--- config.mk ---
export PLATFORM = ihp-sg13g2
export DESIGN_NAME = iir_pole
export DESIGN_NICKNAME = d
export VERILOG_FILES = /design/src/rtl/iir_pole.sv
export SDC_FILE = /design/constraint.sdc
export NUM_CORES = 1
export LEC_CHECK = 0
export BUFFER_PORTS_ARGS = -buffer_cell sg13g2_buf_2
export CORE_AREA = 24 24 245 248
export CTS_CLUSTER_SIZE = 8
export DETAILED_ROUTE_END_ITERATION = 6
export DIE_AREA = 0 0 269 272
export GPL_ROUTABILITY_DRIVEN = 0
export PLACE_DENSITY_LB_ADDON = 0.25
export SETUP_SLACK_MARGIN = 0.5
export SLEW_MARGIN = 40
export SYNTH_ARGS = -nofsm -noshare
export SYNTH_HDL_FRONTEND = slang
export SYNTH_SLANG_ARGS = --single-unit
--- constraint.sdc ---
create_clock -name clk -period 7.43 [get_ports clk]
set_input_delay 1.486 -clock clk [delete_from_list [all_inputs] [get_ports clk]]
set_output_delay 1.486 -clock clk [all_outputs]
set_load 0.02 [all_outputs]
--- src/rtl/iir_pole.sv ---
// -----------------------------------------------------------------------------
// iir_pole -- recursive (pole) half of a biquad IIR filter.
//
// Computes y[n] = (x[n] - A1*y[n-1] - A2*y[n-2]) / 2^SHIFT with a single
// time-shared multiplier driven by a four-state FSM:
//   IDLE -> MAC1 -> MAC2 -> OUT -> IDLE
// One sample is accepted at most every 4 clocks. The result is rounded half up,
// saturated to DOUT_W bits, and the saturated value is fed back as history.
//
// Ports
//   clk        in   1       system clock, rising edge
//   rst_n      in   1       asynchronous active-low reset
//   clr        in   1       synchronous clear: flush history, drop in-flight sample
//   in_valid   in   1       Xin valid
//   in_ready   out  1       block accepts a sample this cycle (state == IDLE)
//   Xin        in   DIN_W   signed input sample x[n]
//   Xout       out  DOUT_W  signed output y[n], held until the next result
//   out_valid  out  1       one-cycle pulse, Xout updated
//   sat        out  1       one-cycle pulse with out_valid, result was clipped
// -----------------------------------------------------------------------------
module iir_pole #(
  parameter int        DIN_W  = 25,
  parameter int        DOUT_W = 12,
  parameter int        COE_W  = 12,
  parameter int        SHIFT  = 10,
  parameter int signed A1     = -1910,
  parameter int signed A2     = 888
) (
  input  logic                     clk,
  input  logic                     rst_n,
  input  logic                     clr,
  input  logic                     in_valid,
  output logic                     in_ready,
  input  logic signed [DIN_W-1:0]  Xin,
  output logic signed [DOUT_W-1:0] Xout,
  output logic                     out_valid,
  output logic                     sat
);

  // Two guard bits on top of the largest operand sum: the accumulator can
  // never wrap for any input and any saturated history.
  localparam int ACC_W  = DIN_W + COE_W + 2;
  localparam int PROD_W = COE_W + DOUT_W;
  localparam int R_W    = ACC_W - SHIFT;

  localparam logic signed [COE_W-1:0]  C_A1   = A1[COE_W-1:0];
  localparam logic signed [COE_W-1:0]  C_A2   = A2[COE_W-1:0];
  localparam logic signed [ACC_W-1:0]  C_HALF =
    {{(ACC_W-SHIFT){1'b0}}, 1'b1, {(SHIFT-1){1'b0}}};
  localparam logic signed [DOUT_W-1:0] C_MAX  = {1'b0, {(DOUT_W-1){1'b1}}};
  localparam logic signed [DOUT_W-1:0] C_MIN  = {1'b1, {(DOUT_W-1){1'b0}}};

  typedef enum logic [1:0] {
    S_IDLE = 2'd0,
    S_MAC1 = 2'd1,
    S_MAC2 = 2'd2,
    S_OUT  = 2'd3
  } state_t;

  state_t r_state;
  state_t w_state_next;

  logic signed [ACC_W-1:0]  r_acc;
  logic signed [DOUT_W-1:0] r_y1;
  logic signed [DOUT_W-1:0] r_y2;
  logic signed [DOUT_W-1:0] r_xout;
  logic                     r_out_valid;
  logic                     r_sat;

  logic                     w_accept;
  logic signed [COE_W-1:0]  w_coef;
  logic signed [DOUT_W-1:0] w_hist;
  logic signed [PROD_W-1:0] w_coef_ext;
  logic signed [PROD_W-1:0] w_hist_ext;
  logic signed [PROD_W-1:0] w_prod;
  logic signed [ACC_W-1:0]  w_prod_ext;
  logic signed [ACC_W-1:0]  w_xin_ext;
  logic signed [ACC_W-1:0]  w_acc_mac;
  logic signed [ACC_W-1:0]  w_acc_rnd;
  logic signed [R_W-1:0]    w_r;
  logic [R_W-DOUT_W:0]      w_r_hi;
  logic                     w_ovf;
  logic signed [DOUT_W-1:0] w_y_sat;

  // ---------------------------------------------------------------------------
  // FSM: state register and next-state / handshake logic
  // ---------------------------------------------------------------------------
  always_ff @(posedge clk or negedge rst_n) begin
    if (!rst_n) begin
      r_state <= S_IDLE;
    end else if (clr) begin
      r_state <= S_IDLE;
    end else begin
      r_state <= w_state_next;
    end
  end

  always_comb begin
    w_state_next = r_state;
    in_ready     = 1'b0;
    w_accept     = 1'b0;
    case (r_state)
      S_IDLE: begin
        in_ready = 1'b1;
        w_accept = in_valid;
        if (in_valid) begin
          w_state_next = S_MAC1;
        end
      end
      S_MAC1:  w_state_next = S_MAC2;
      S_MAC2:  w_state_next = S_OUT;
      S_OUT:   w_state_next = S_IDLE;
      default: w_state_next = S_IDLE;
    endcase
  end

  // ---------------------------------------------------------------------------
  // Shared multiplier: MAC2 uses (A2, y2), every other state presents (A1, y1).
  // Operands are widened to the full product width first, so the truncated
  // product is exact.
  // ---------------------------------------------------------------------------
  assign w_coef     = (r_state == S_MAC2) ? C_A2 : C_A1;
  assign w_hist     = (r_state == S_MAC2) ? r_y2 : r_y1;
  assign w_coef_ext = {{DOUT_W{w_coef[COE_W-1]}}, w_coef};
  assign w_hist_ext = {{COE_W{w_hist[DOUT_W-1]}}, w_hist};
  assign w_prod     = w_coef_ext * w_hist_ext;
  assign w_prod_ext = {{(ACC_W-PROD_W){w_prod[PROD_W-1]}}, w_prod};
  assign w_xin_ext  = {{(ACC_W-DIN_W){Xin[DIN_W-1]}}, Xin};
  assign w_acc_mac  = r_acc - w_prod_ext;

  // ---------------------------------------------------------------------------
  // Round half up, then arithmetic shift: dropping the low SHIFT bits of a
  // two's-complement value is a floor division.
  // ---------------------------------------------------------------------------
  assign w_acc_rnd = r_acc + C_HALF;
  assign w_r       = w_acc_rnd[ACC_W-1:SHIFT];

  // In range exactly when all bits from the output sign bit upward agree.
  assign w_r_hi  = w_r[R_W-1:DOUT_W-1];
  assign w_ovf   = !((&w_r_hi) || !(|w_r_hi));
  assign w_y_sat = w_ovf ? (w_r[R_W-1] ? C_MIN : C_MAX) : w_r[DOUT_W-1:0];

  // ---------------------------------------------------------------------------
  // Datapath registers
  // ---------------------------------------------------------------------------
  always_ff @(posedge clk or negedge rst_n) begin
    if (!rst_n) begin
      r_acc       <= '0;
      r_y1        <= '0;
      r_y2        <= '0;
      r_xout      <= '0;
      r_out_valid <= 1'b0;
      r_sat       <= 1'b0;
    end else if (clr) begin
      // Xout deliberately keeps its last value across a clear.
      r_acc       <= '0;
      r_y1        <= '0;
      r_y2        <= '0;
      r_out_valid <= 1'b0;
      r_sat       <= 1'b0;
    end else begin
      r_out_valid <= 1'b0;
      r_sat       <= 1'b0;
      case (r_state)
        S_IDLE: begin
          if (w_accept) begin
            r_acc <= w_xin_ext;
          end
        end
        S_MAC1, S_MAC2: begin
          r_acc <= w_acc_mac;
        end
        S_OUT: begin
          r_xout      <= w_y_sat;
          r_sat       <= w_ovf;
          r_out_valid <= 1'b1;
          // History holds the clipped value so the loop stays bounded.
          r_y2        <= r_y1;
          r_y1        <= w_y_sat;
        end
        default: begin
          r_acc <= r_acc;
        end
      endcase
    end
  end

  assign Xout      = r_xout;
  assign out_valid = r_out_valid;
  assign sat       = r_sat;

endmodule

==> results_dict.tcl, run 1 <==
set metrics [dict create \
    status "complete, but fails checks" \
    violations "fanout limit" \
    grt_util_all_layers_pct 8.82 \
    critPathKind "register to register" \
    yosysTopAreaCell "dfrbpq_1" \
    dp.cells 1773 \
    yosys.area_share.simple_pct 29.3 \
    grt_max_degree 17 \
    hold_path_depth 2 \
    wl_metal2_um 24500 \
    placed_cell_area_um2 20700 \
    port_buffers 42 \
    metal4_length_um 2720 \
    initial_core_util_pct 44.9 \
    clock_skew_ps 8.42 \
    cp-start-kind "register" \
    max_freq_mhz 202 \
    grt_pass1_wl_um 77200 \
    rsz0062_at_grt "no" \
    path_clk_slew_ps 30 \
    synth_xor_area_share_pct 14.2 \
    synth_warnings 1 \
    ctsResizeCount 0 \
    synth_ff_type "dfrbpq_1" \
    worstPathRequired_ps 7620 \
    n_tap_cell 0 \
    crit_fanout 8 \
    clkLatencyLatePin_ps 300 \
    muxShareOfSynthArea_pct 3.35 \
    ys_top_cells_by_area "dfrbpq_1, xnor2_1, o21ai_1, nor2_1, nand2_1" \
    cts_hold_buffers 0 \
    synthCells 1849 \
    clock_sinks 78 \
    hpwlAfterDp_um 40200 \
    wl_per_cell_um 27.7 \
    synth-compound-area-share_pct 22.7 \
    slew_headroom_pct 74.8 \
    ant_nets 0 \
    final_cell_mix "nor2_1, o21ai_1, xnor2_1, nand2_1, buf_1" \
    maxSlewViolCount 0 \
    cts_setup_buffers 0 \
    rows 58 \
    rrSetupSlack_ps 2470 \
    worstReg2RegEnd "r_acc[37]" \
    viasPerCell 6.85 \
    synth_area_um2 21700 \
    ys_types 40 \
    critPathBufInv 1 \
    period_share_pct 66.7 \
    crit_family "simple AND/OR/NAND/NOR gates" \
    die_y_um 272 \
    wl_metal3_um 22400 \
    drt-total-wl_um 49700 \
    synth_area_per_cell_um2 11.8 \
    r2r-start "r_y1[3]" \
    num_antenna_cells 0 \
    syn2layout_area_growth_pct -1.43 \
    nets 1821 \
    cts.htree.levels 4 \
    worst_pin_slew_ps 632 \
    cts-root-buf "buf_8" \
    max_stage_delay_ps 500 \
    drive_gt1_share_pct 4.46 \
    drv_fanout 1 \
    cp_slowest_cell "nand3_1" \
    antenna_found_initial 0 \
    min_from "r_acc[1]" \
    design_area_um2 21400 \
    power.density_nw_per_um2 114 \
    core_area_um2 48400 \
    synth_comb_area_leader "simple AND/OR/NAND/NOR gates" \
    hold_path.class "register to register" \
    critPathCaptureType "register" \
    instances_no_fill 1792 \
    yosysSeqAreaShare_pct 17.6 \
    syn-num-nets 1878 \
    setup_violations 0 \
    grt_overflow 0 \
    die_area_um2 73200 \
    num_io_pins 44 \
    setup_total_negative_slack_ps 0 \
    yosysTopAreaCellShare_pct 17.6 \
    power_leakage_uw 1.75 \
    ir_worst_vdd_v 0.00445 \
    cap_violations 0 \
    drc_errors 0 \
    crit_path_start "r_y1[3]" \
    hold_viol 0 \
    drt_iter0_markers 671 \
    cts_buffers 17 \
    grt_pass1_vias 11956 \
    fin_crit_ps 4960 \
    min_to "r_acc[1]" \
    die_w_um 269 \
    r2r_cells 20 \
    cts_tree "done" \
    cts_buffer_depth 2 \
    first_pass_iters 4 \
    cp.arrival_ps 5140 \
    cp.depth 20 \
    ys_ff_latch 78 \
    path_cells "buf_1 > or4_1 > nand3_1 > xnor2_1 > mux2_1 > a221oi_1 > nor2_1 > xnor2_1 > xnor2_1 > xor2_1 > nand2_1 > or4_1 > o21ai_1 > o21ai_1 > a21o_1 > a221oi_1 > o21ai_1 > and4_1 > or4_1 > and4_1" \
    dr_total_vias 12276 \
    power_uw 2440 \
]
[power by group]
group | internal (uW) | switching (uW) | total (uW)
sequential | 689 | 74.0 | 763
combinational | 496 | 699 | 1200
clock | 323 | 162 | 486
total | 1510 | 935 | 2440
[synth_stat cells, types with 50 or more instances]
cell type and number:
buf_1 151, a22oi_1 72, nor3_1 58, inv_1 90, nand3_1 59, a21oi_1 109, nor2_1 172, dfrbpq_1 78
xor2_1 50, nand2_1 154, a21o_1 65, o21ai_1 172, xnor2_1 162
[final cells by class]
cell class,instances,area (um2)
inverter,90,490
fill,3170,27000
timing repair buffer,162,1250
clock inverter,2,10.9
sequential,78,3820
multi-input combinational,1443,15100
clock buffer,17,749
[state kept, by name, indices dropped and copies added (netlist names)]
| signal | count |
|---|---|
| r_y1 | 12 |
| Xout | 12 |
| r_y2 | 12 |
| out_valid | 1 |
| r_state | 2 |
| sat | 1 |
| r_acc | 38 |
[per-stage QoR]
stage / util [%] / hold WS, ps / worst slack [ps]
CTS: 44.3 / 299 / 2540
global route: 44.3 / 321 / 2060
finish: 44.3 / 294 / 2470
floorplan: - / 260 / 3930
detailed placement: 42.7 / 290 / 2560
global placement: 42.7 / 282 / 2640
[per-layer routing]
layer	global-route usage, %	share of wire [%]	up-vias
Metal3	14.4	45	409
Metal1	-	-	6191
Metal2	21.5	49	5674
Metal5	0	0.054	-
Metal4	0.196	5.5	2
[worst register-to-register path, stage by stage (launching register included)]
cell	delay, ps
dfrbpq_1	250
buf_1	200
or4_1	160
nand3_1	500
xnor2_1	410
mux2_1	230
a221oi_1	380
nor2_1	190
xnor2_1	180
xnor2_1	340
xor2_1	250
nand2_1	80
or4_1	170
o21ai_1	180
o21ai_1	130
a21o_1	140
a221oi_1	380
o21ai_1	240
and4_1	150
or4_1	180
and4_1	90
[how the worst max path moves through the flow]
stage / endpoint / slack (ps)
finish: r_acc[37] / 2470
floorplan: r_acc[33] / 3930
CTS: r_acc[37] / 2540
global placement: r_acc[37] / 2640
global route: r_acc[35] / 2060
detailed placement: r_acc[37] / 2560
[cell families (layout without fill, tap and decap cells)]
family | count (synthesis) | count (layout)
muxes | 40 | 40
and+or+nand+nor | 719 | 719
DFF | 78 | 78
buffers and inverters | 328 | 271
AOI/OAI and AO/OA | 472 | 472
xor gates and xnor gates | 212 | 212
(Power assumes the default switching activity.)
==> run 2, diff against run 1 <==
==> constraint.sdc (replaced) <==
create_clock -name clk -period 4.9 [get_ports clk]
set_input_delay 0.98 -clock clk [delete_from_list [all_inputs] [get_ports clk]]
set_output_delay 0.98 -clock clk [all_outputs]
set_load 0.02 [all_outputs]
==> results_dict.tcl, run 2 (synthesized netlist as in run 1, its figures left out) <==
set metrics [dict create \
    clock_sinks 78 \
    hold_viol 0 \
    grt_util_all_layers_pct 8.84 \
    rsz0062_at_grt "yes" \
    fin_util_pct 45.9 \
    power.density_nw_per_um2 173 \
    cp_slowest_cell "dfrbpq_1" \
    cts_buffers 17 \
    cts.htree.levels 4 \
    worstReg2RegEnd "r_acc[11]" \
    layout_commonest_cell "buf_1" \
    final_cell_mix "buf_1, o21ai_1, nor2_1, xnor2_1, nand2_1" \
    cts_hold_buffers 0 \
    grt_pass1_wl_um 76700 \
    largest_reg_flops 38 \
    die_w_um 269 \
    port_buffers 42 \
    initial_core_util_pct 44.9 \
    min_from "r_acc[1]" \
    netSwitchingPower_uw 1470 \
    cts-root-buf "buf_8" \
    maxSlewViolCount 0 \
    grt_max_degree 17 \
    core_area_um2 48400 \
    cp_common_cell "buf_1" \
    cts_tree "done" \
    rows 58 \
    drv_fanout 1 \
    violations "fanout limit" \
    max_freq_mhz 240 \
    path_clk_slew_ps 30 \
    wl_per_cell_um 27.1 \
    slew_headroom_pct 79.2 \
    cts_buffer_depth 2 \
    viasPerCell 6.72 \
    clkLatencyLatePin_ps 310 \
    dr_total_vias 12619 \
    critPathCaptureType "register" \
    cp-start-kind "register" \
    die_y_um 272 \
    cap_violations 0 \
    drt-total-wl_um 50900 \
    drt_iter0_markers 733 \
    num_io_pins 44 \
    swShare_pct 38.3 \
    hold_path_depth 2 \
    hpwlAfterDp_um 40600 \
    drive_gt1_share_pct 6.39 \
    regMostFlops "r_acc" \
    setup_total_negative_slack_ps 0 \
    hold_path.class "register to register" \
    status "complete, but fails checks" \
    die_area_um2 73200 \
    clkPwrFrac_pct 19.3 \
    first_pass_iters 4 \
    drc_errors 0 \
    r2r_cells 38 \
    power_leakage_uw 1.71 \
    p_int_uw 2380 \
    fillCellCount 3090 \
    antenna_found_initial 0 \
    crit_fanout 8 \
    dp.cells 1785 \
    setup_violations 0 \
    n_tap_cell 0 \
    instances_no_fill 1877 \
    cp.arrival_ps 4350 \
    period_share_pct 85.1 \
    critPathKind "register to register" \
    fin_crit_ps 4170 \
    clock_skew_ps 20.2 \
    grt_pass1_vias 11748 \
    num_antenna_cells 0 \
    power.share.sequential_pct 30.0 \
    syn2layout_area_growth_pct 2.13 \
    ir_worst_vdd_v 0.00728 \
    max_stage_delay_ps 270 \
    worst_pin_slew_ps 521 \
    rrSetupSlack_ps 730 \
    ant_nets 0 \
    worstPathRequired_ps 5080 \
    nets 1906 \
    p_comb_share_pct 50.7 \
    min_to "r_acc[1]" \
    grt_overflow 0 \
    r2r-start "r_state[0]" \
]
[run 2: cell count changes in the layout (fill, tap and decap cells not counted), moves of 3 or more]
| cell | change |
|---|---|
| nor2_1 | -3 |
| buf_1 | +58 |
| nor4_1 | -4 |
| nor4_2 | +4 |
| nor2_2 | +3 |
| buf_2 | +24 |
[run 2: area by class of cell]
class / count / area, um2 / area share [%]
inverter: 90 / 490 / 2.21
clock inverter: 2 / 10.9 / 0.0490
multi-input combinational: 1443 / 15200 / 68.4
timing repair buffer: 247 / 1940 / 8.75
sequential: 78 / 3820 / 17.2
clock buffer: 17 / 749 / 3.37
[run 2: timing repair]
| item | CTS | global route |
|---|---|---|
| endpoints found under the setup margin | 9 | 13 |
| pin swaps | 4 | 22 |
| setup buffers | 7 | 66 |
| gates resized for setup | 3 | 16 |
| hold endpoints to repair | 0 | 0 |
[run 2: power by group through the flow]
stage	logic [uW]	clock network [uW]	registers [uW]
6_report	1950	742	1160
5_1_grt	2150	782	1170
4_1_cts	1820	750	1160
2_1_floorplan	1580	0	1100
3_5_place_dp	1800	0	1160
3_3_place_gp	1770	0	1160
[run 2: how the worst max path moves through the flow]
stage | start | endpoint | slack, ps | cells after the start
floorplan | r_state[1] | r_acc[33] | 1400 | 24
global route | r_state[1] | r_acc[11] | 420 | 38
finish | r_state[0] | r_acc[11] | 730 | 38
detailed placement | r_state[1] | r_acc[37] | 400 | 23
global placement | r_state[1] | r_acc[37] | 430 | 23
CTS | r_state[1] | r_acc[37] | 510 | 23
[run 2: critical path: cells and delay by family, from the launching register on]
kind	cells	cell delay [ps]
XOR/XNOR	4	620
buffers and inverters	28	2410
flip-flops	1	270
AND/OR/NAND/NOR	3	460
AO/OA/AOI/OAI	3	290
[run 2: routing by layer]
layer	track usage (%)	wire (um)	vias up
Metal2	21.8	25600	5824
Metal3	14.3	22700	426
Metal1	-	-	6362
Metal5	0	52	-
Metal4	0.0772	2600	7
[run 2: metrics by stage]
step	setup WS, ps	power (uW)	hold WS [ps]	instance area (um2)
6_report	732	3850	297	22200
3_3_place_gp	427	2940	285	20800
4_1_cts	511	3720	298	21600
2_1_floorplan	1400	2670	260	21700
5_1_grt	421	4100	311	22200
3_5_place_dp	399	2960	289	20800
==> run 3, diff against run 2 <==
--- a/config.mk
+++ b/config.mk
@@ -6,6 +6,8 @@
 export NUM_CORES = 1
 export LEC_CHECK = 0
 export BUFFER_PORTS_ARGS = -buffer_cell sg13g2_buf_2
+export CELL_PAD_IN_SITES_DETAIL_PLACEMENT = 1
+export CELL_PAD_IN_SITES_GLOBAL_PLACEMENT = 1
 export CORE_AREA = 24 24 245 248
 export CTS_CLUSTER_SIZE = 8
 export DETAILED_ROUTE_END_ITERATION = 6
==> results_dict.tcl, run 3 (synthesized netlist as in run 1, its figures left out) <==
set metrics [dict create \
    cp_slowest_cell "dfrbpq_1" \
    cp-start-kind "register" \
    maxSlewViolCount 0 \
    placed_cell_area_um2 20800 \
    fin_util_pct 46.2 \
    ant_nets 0 \
    cts-root-buf "buf_8" \
    power_leakage_uw 1.52 \
    die_w_um 269 \
    power.share.sequential_pct 29.8 \
    hpwlAfterDp_um 45300 \
    rrSetupSlack_ps 680 \
    grt_max_degree 17 \
    hold_viol 0 \
    path_clk_slew_ps 30 \
    cts_buffers 17 \
    critPathKind "register to register" \
    cap_violations 0 \
    clkLatencyLatePin_ps 310 \
    ir_worst_vdd_v 0.00822 \
    design_area_um2 22400 \
    clock_skew_ps 15.7 \
    first_pass_iters 4 \
    num_io_pins 44 \
    critPathCaptureType "register" \
    regMostFlops "r_acc" \
    setup_violations 0 \
    power_uw 3900 \
    dp.cells 1791 \
    syn2layout_area_growth_pct 2.87 \
    netSwitchingPower_uw 1530 \
    cp_common_cell "buf_1" \
    clkPwrFrac_pct 19.1 \
    n_tap_cell 0 \
    die_y_um 272 \
    rows 58 \
    max_freq_mhz 237 \
    hold_path.class "register to register" \
    swShare_pct 39.1 \
    status "complete, but fails checks" \
    final_cell_mix "buf_1, o21ai_1, nor2_1, xnor2_1, nand2_1" \
    instances_no_fill 1886 \
    violations "fanout limit" \
    grt_pass1_vias 12616 \
    worst_pin_slew_ps 435 \
    setup_total_negative_slack_ps 0 \
    fin_crit_ps 4220 \
    layout_commonest_cell "buf_1" \
    wl_per_cell_um 30.3 \
    antenna_found_initial 0 \
    slew_headroom_pct 82.6 \
    grt_pass1_wl_um 87200 \
    clock_sinks 78 \
    p_int_uw 2370 \
    max_stage_delay_ps 270 \
    worstPathRequired_ps 5090 \
    cp.arrival_ps 4410 \
    dr_total_vias 12930 \
    drt_iter0_markers 672 \
    period_share_pct 86.1 \
    nets 1915 \
    cts.htree.levels 4 \
    drv_fanout 1 \
    cts_buffer_depth 2 \
    die_area_um2 73200 \
    power.density_nw_per_um2 174 \
    drive_gt1_share_pct 7.74 \
    rsz0062_at_grt "no" \
    viasPerCell 6.86 \
    num_antenna_cells 0 \
    cts_tree "done" \
    largest_reg_flops 38 \
    crit_fanout 8 \
    drt-total-wl_um 57100 \
    initial_core_util_pct 44.9 \
    core_area_um2 48400 \
    cts_hold_buffers 0 \
    grt_overflow 0 \
    port_buffers 42 \
    p_comb_share_pct 51.1 \
    grt_util_all_layers_pct 10.0 \
    drc_errors 0 \
]
run 3: power groups by stage:
stage               Combinational [uW]  Clock, uW  Sequential (uW)
finish                            1990        746             1160
global route                      2190        785             1180
CTS                               1890        758             1160
detailed placement                1840          0             1170
global placement                  1790          0             1170
floorplan                         1580          0             1100
run 3: through the flow:
stage,setup slack [ps],hold slack [ps]
4_1_cts,425,301
2_1_floorplan,1400,260
5_1_grt,413,321
3_5_place_dp,214,290
3_3_place_gp,340,270
6_report,683,297
run 3: cell type report:
class,count,area [um2]
Multi-Input combinational cell,1443,15200
Inverter,90,492
Clock inverter,2,10.9
Sequential cell,78,3820
Clock buffer,17,749
Timing Repair Buffer,256,2050
Fill cell,3701,26000
run 3: worst max-delay path: cells and delay by family (launching register included):
| family | cells | cell delay, ps |
|---|---|---|
| XOR/XNOR | 5 | 650 |
| buffers and inverters | 13 | 1230 |
| flip-flops | 1 | 270 |
| AO/OA/AOI/OAI | 9 | 1140 |
| AND/OR/NAND/NOR | 5 | 830 |
run 3: layer usage:
metal | routed length (um) | vias up | global-route usage (%)
Metal3 | 24200 | 370 | 15.1
Metal1 | - | 6385 | -
Metal4 | 2350 | 0 | 0.297
Metal2 | 30600 | 6175 | 25.9
Metal5 | 0 | - | 0
run 3: timing repair:
| action | in CTS | in global routing |
|---|---|---|
| endpoints found under the setup margin | 12 | 15 |
| pin swaps | 4 | 39 |
| gates resized for setup | 1 | 41 |
| endpoints found under the hold margin | 0 | 0 |
| setup buffers | 6 | 70 |
run 3: path summary, 6_finish.rpt:
check / from / end / depth (start not counted)
min: Xout[6] / Xout[6] / 2
max: r_y2[7] / r_acc[23] / 32
max reg2reg: r_y2[7] / r_acc[23] / 32
min in group asynchronous: rst_n / r_acc[4] / 1
max in group asynchronous: rst_n / Xout[5] / 5
min reg2reg: Xout[6] / Xout[6] / 2
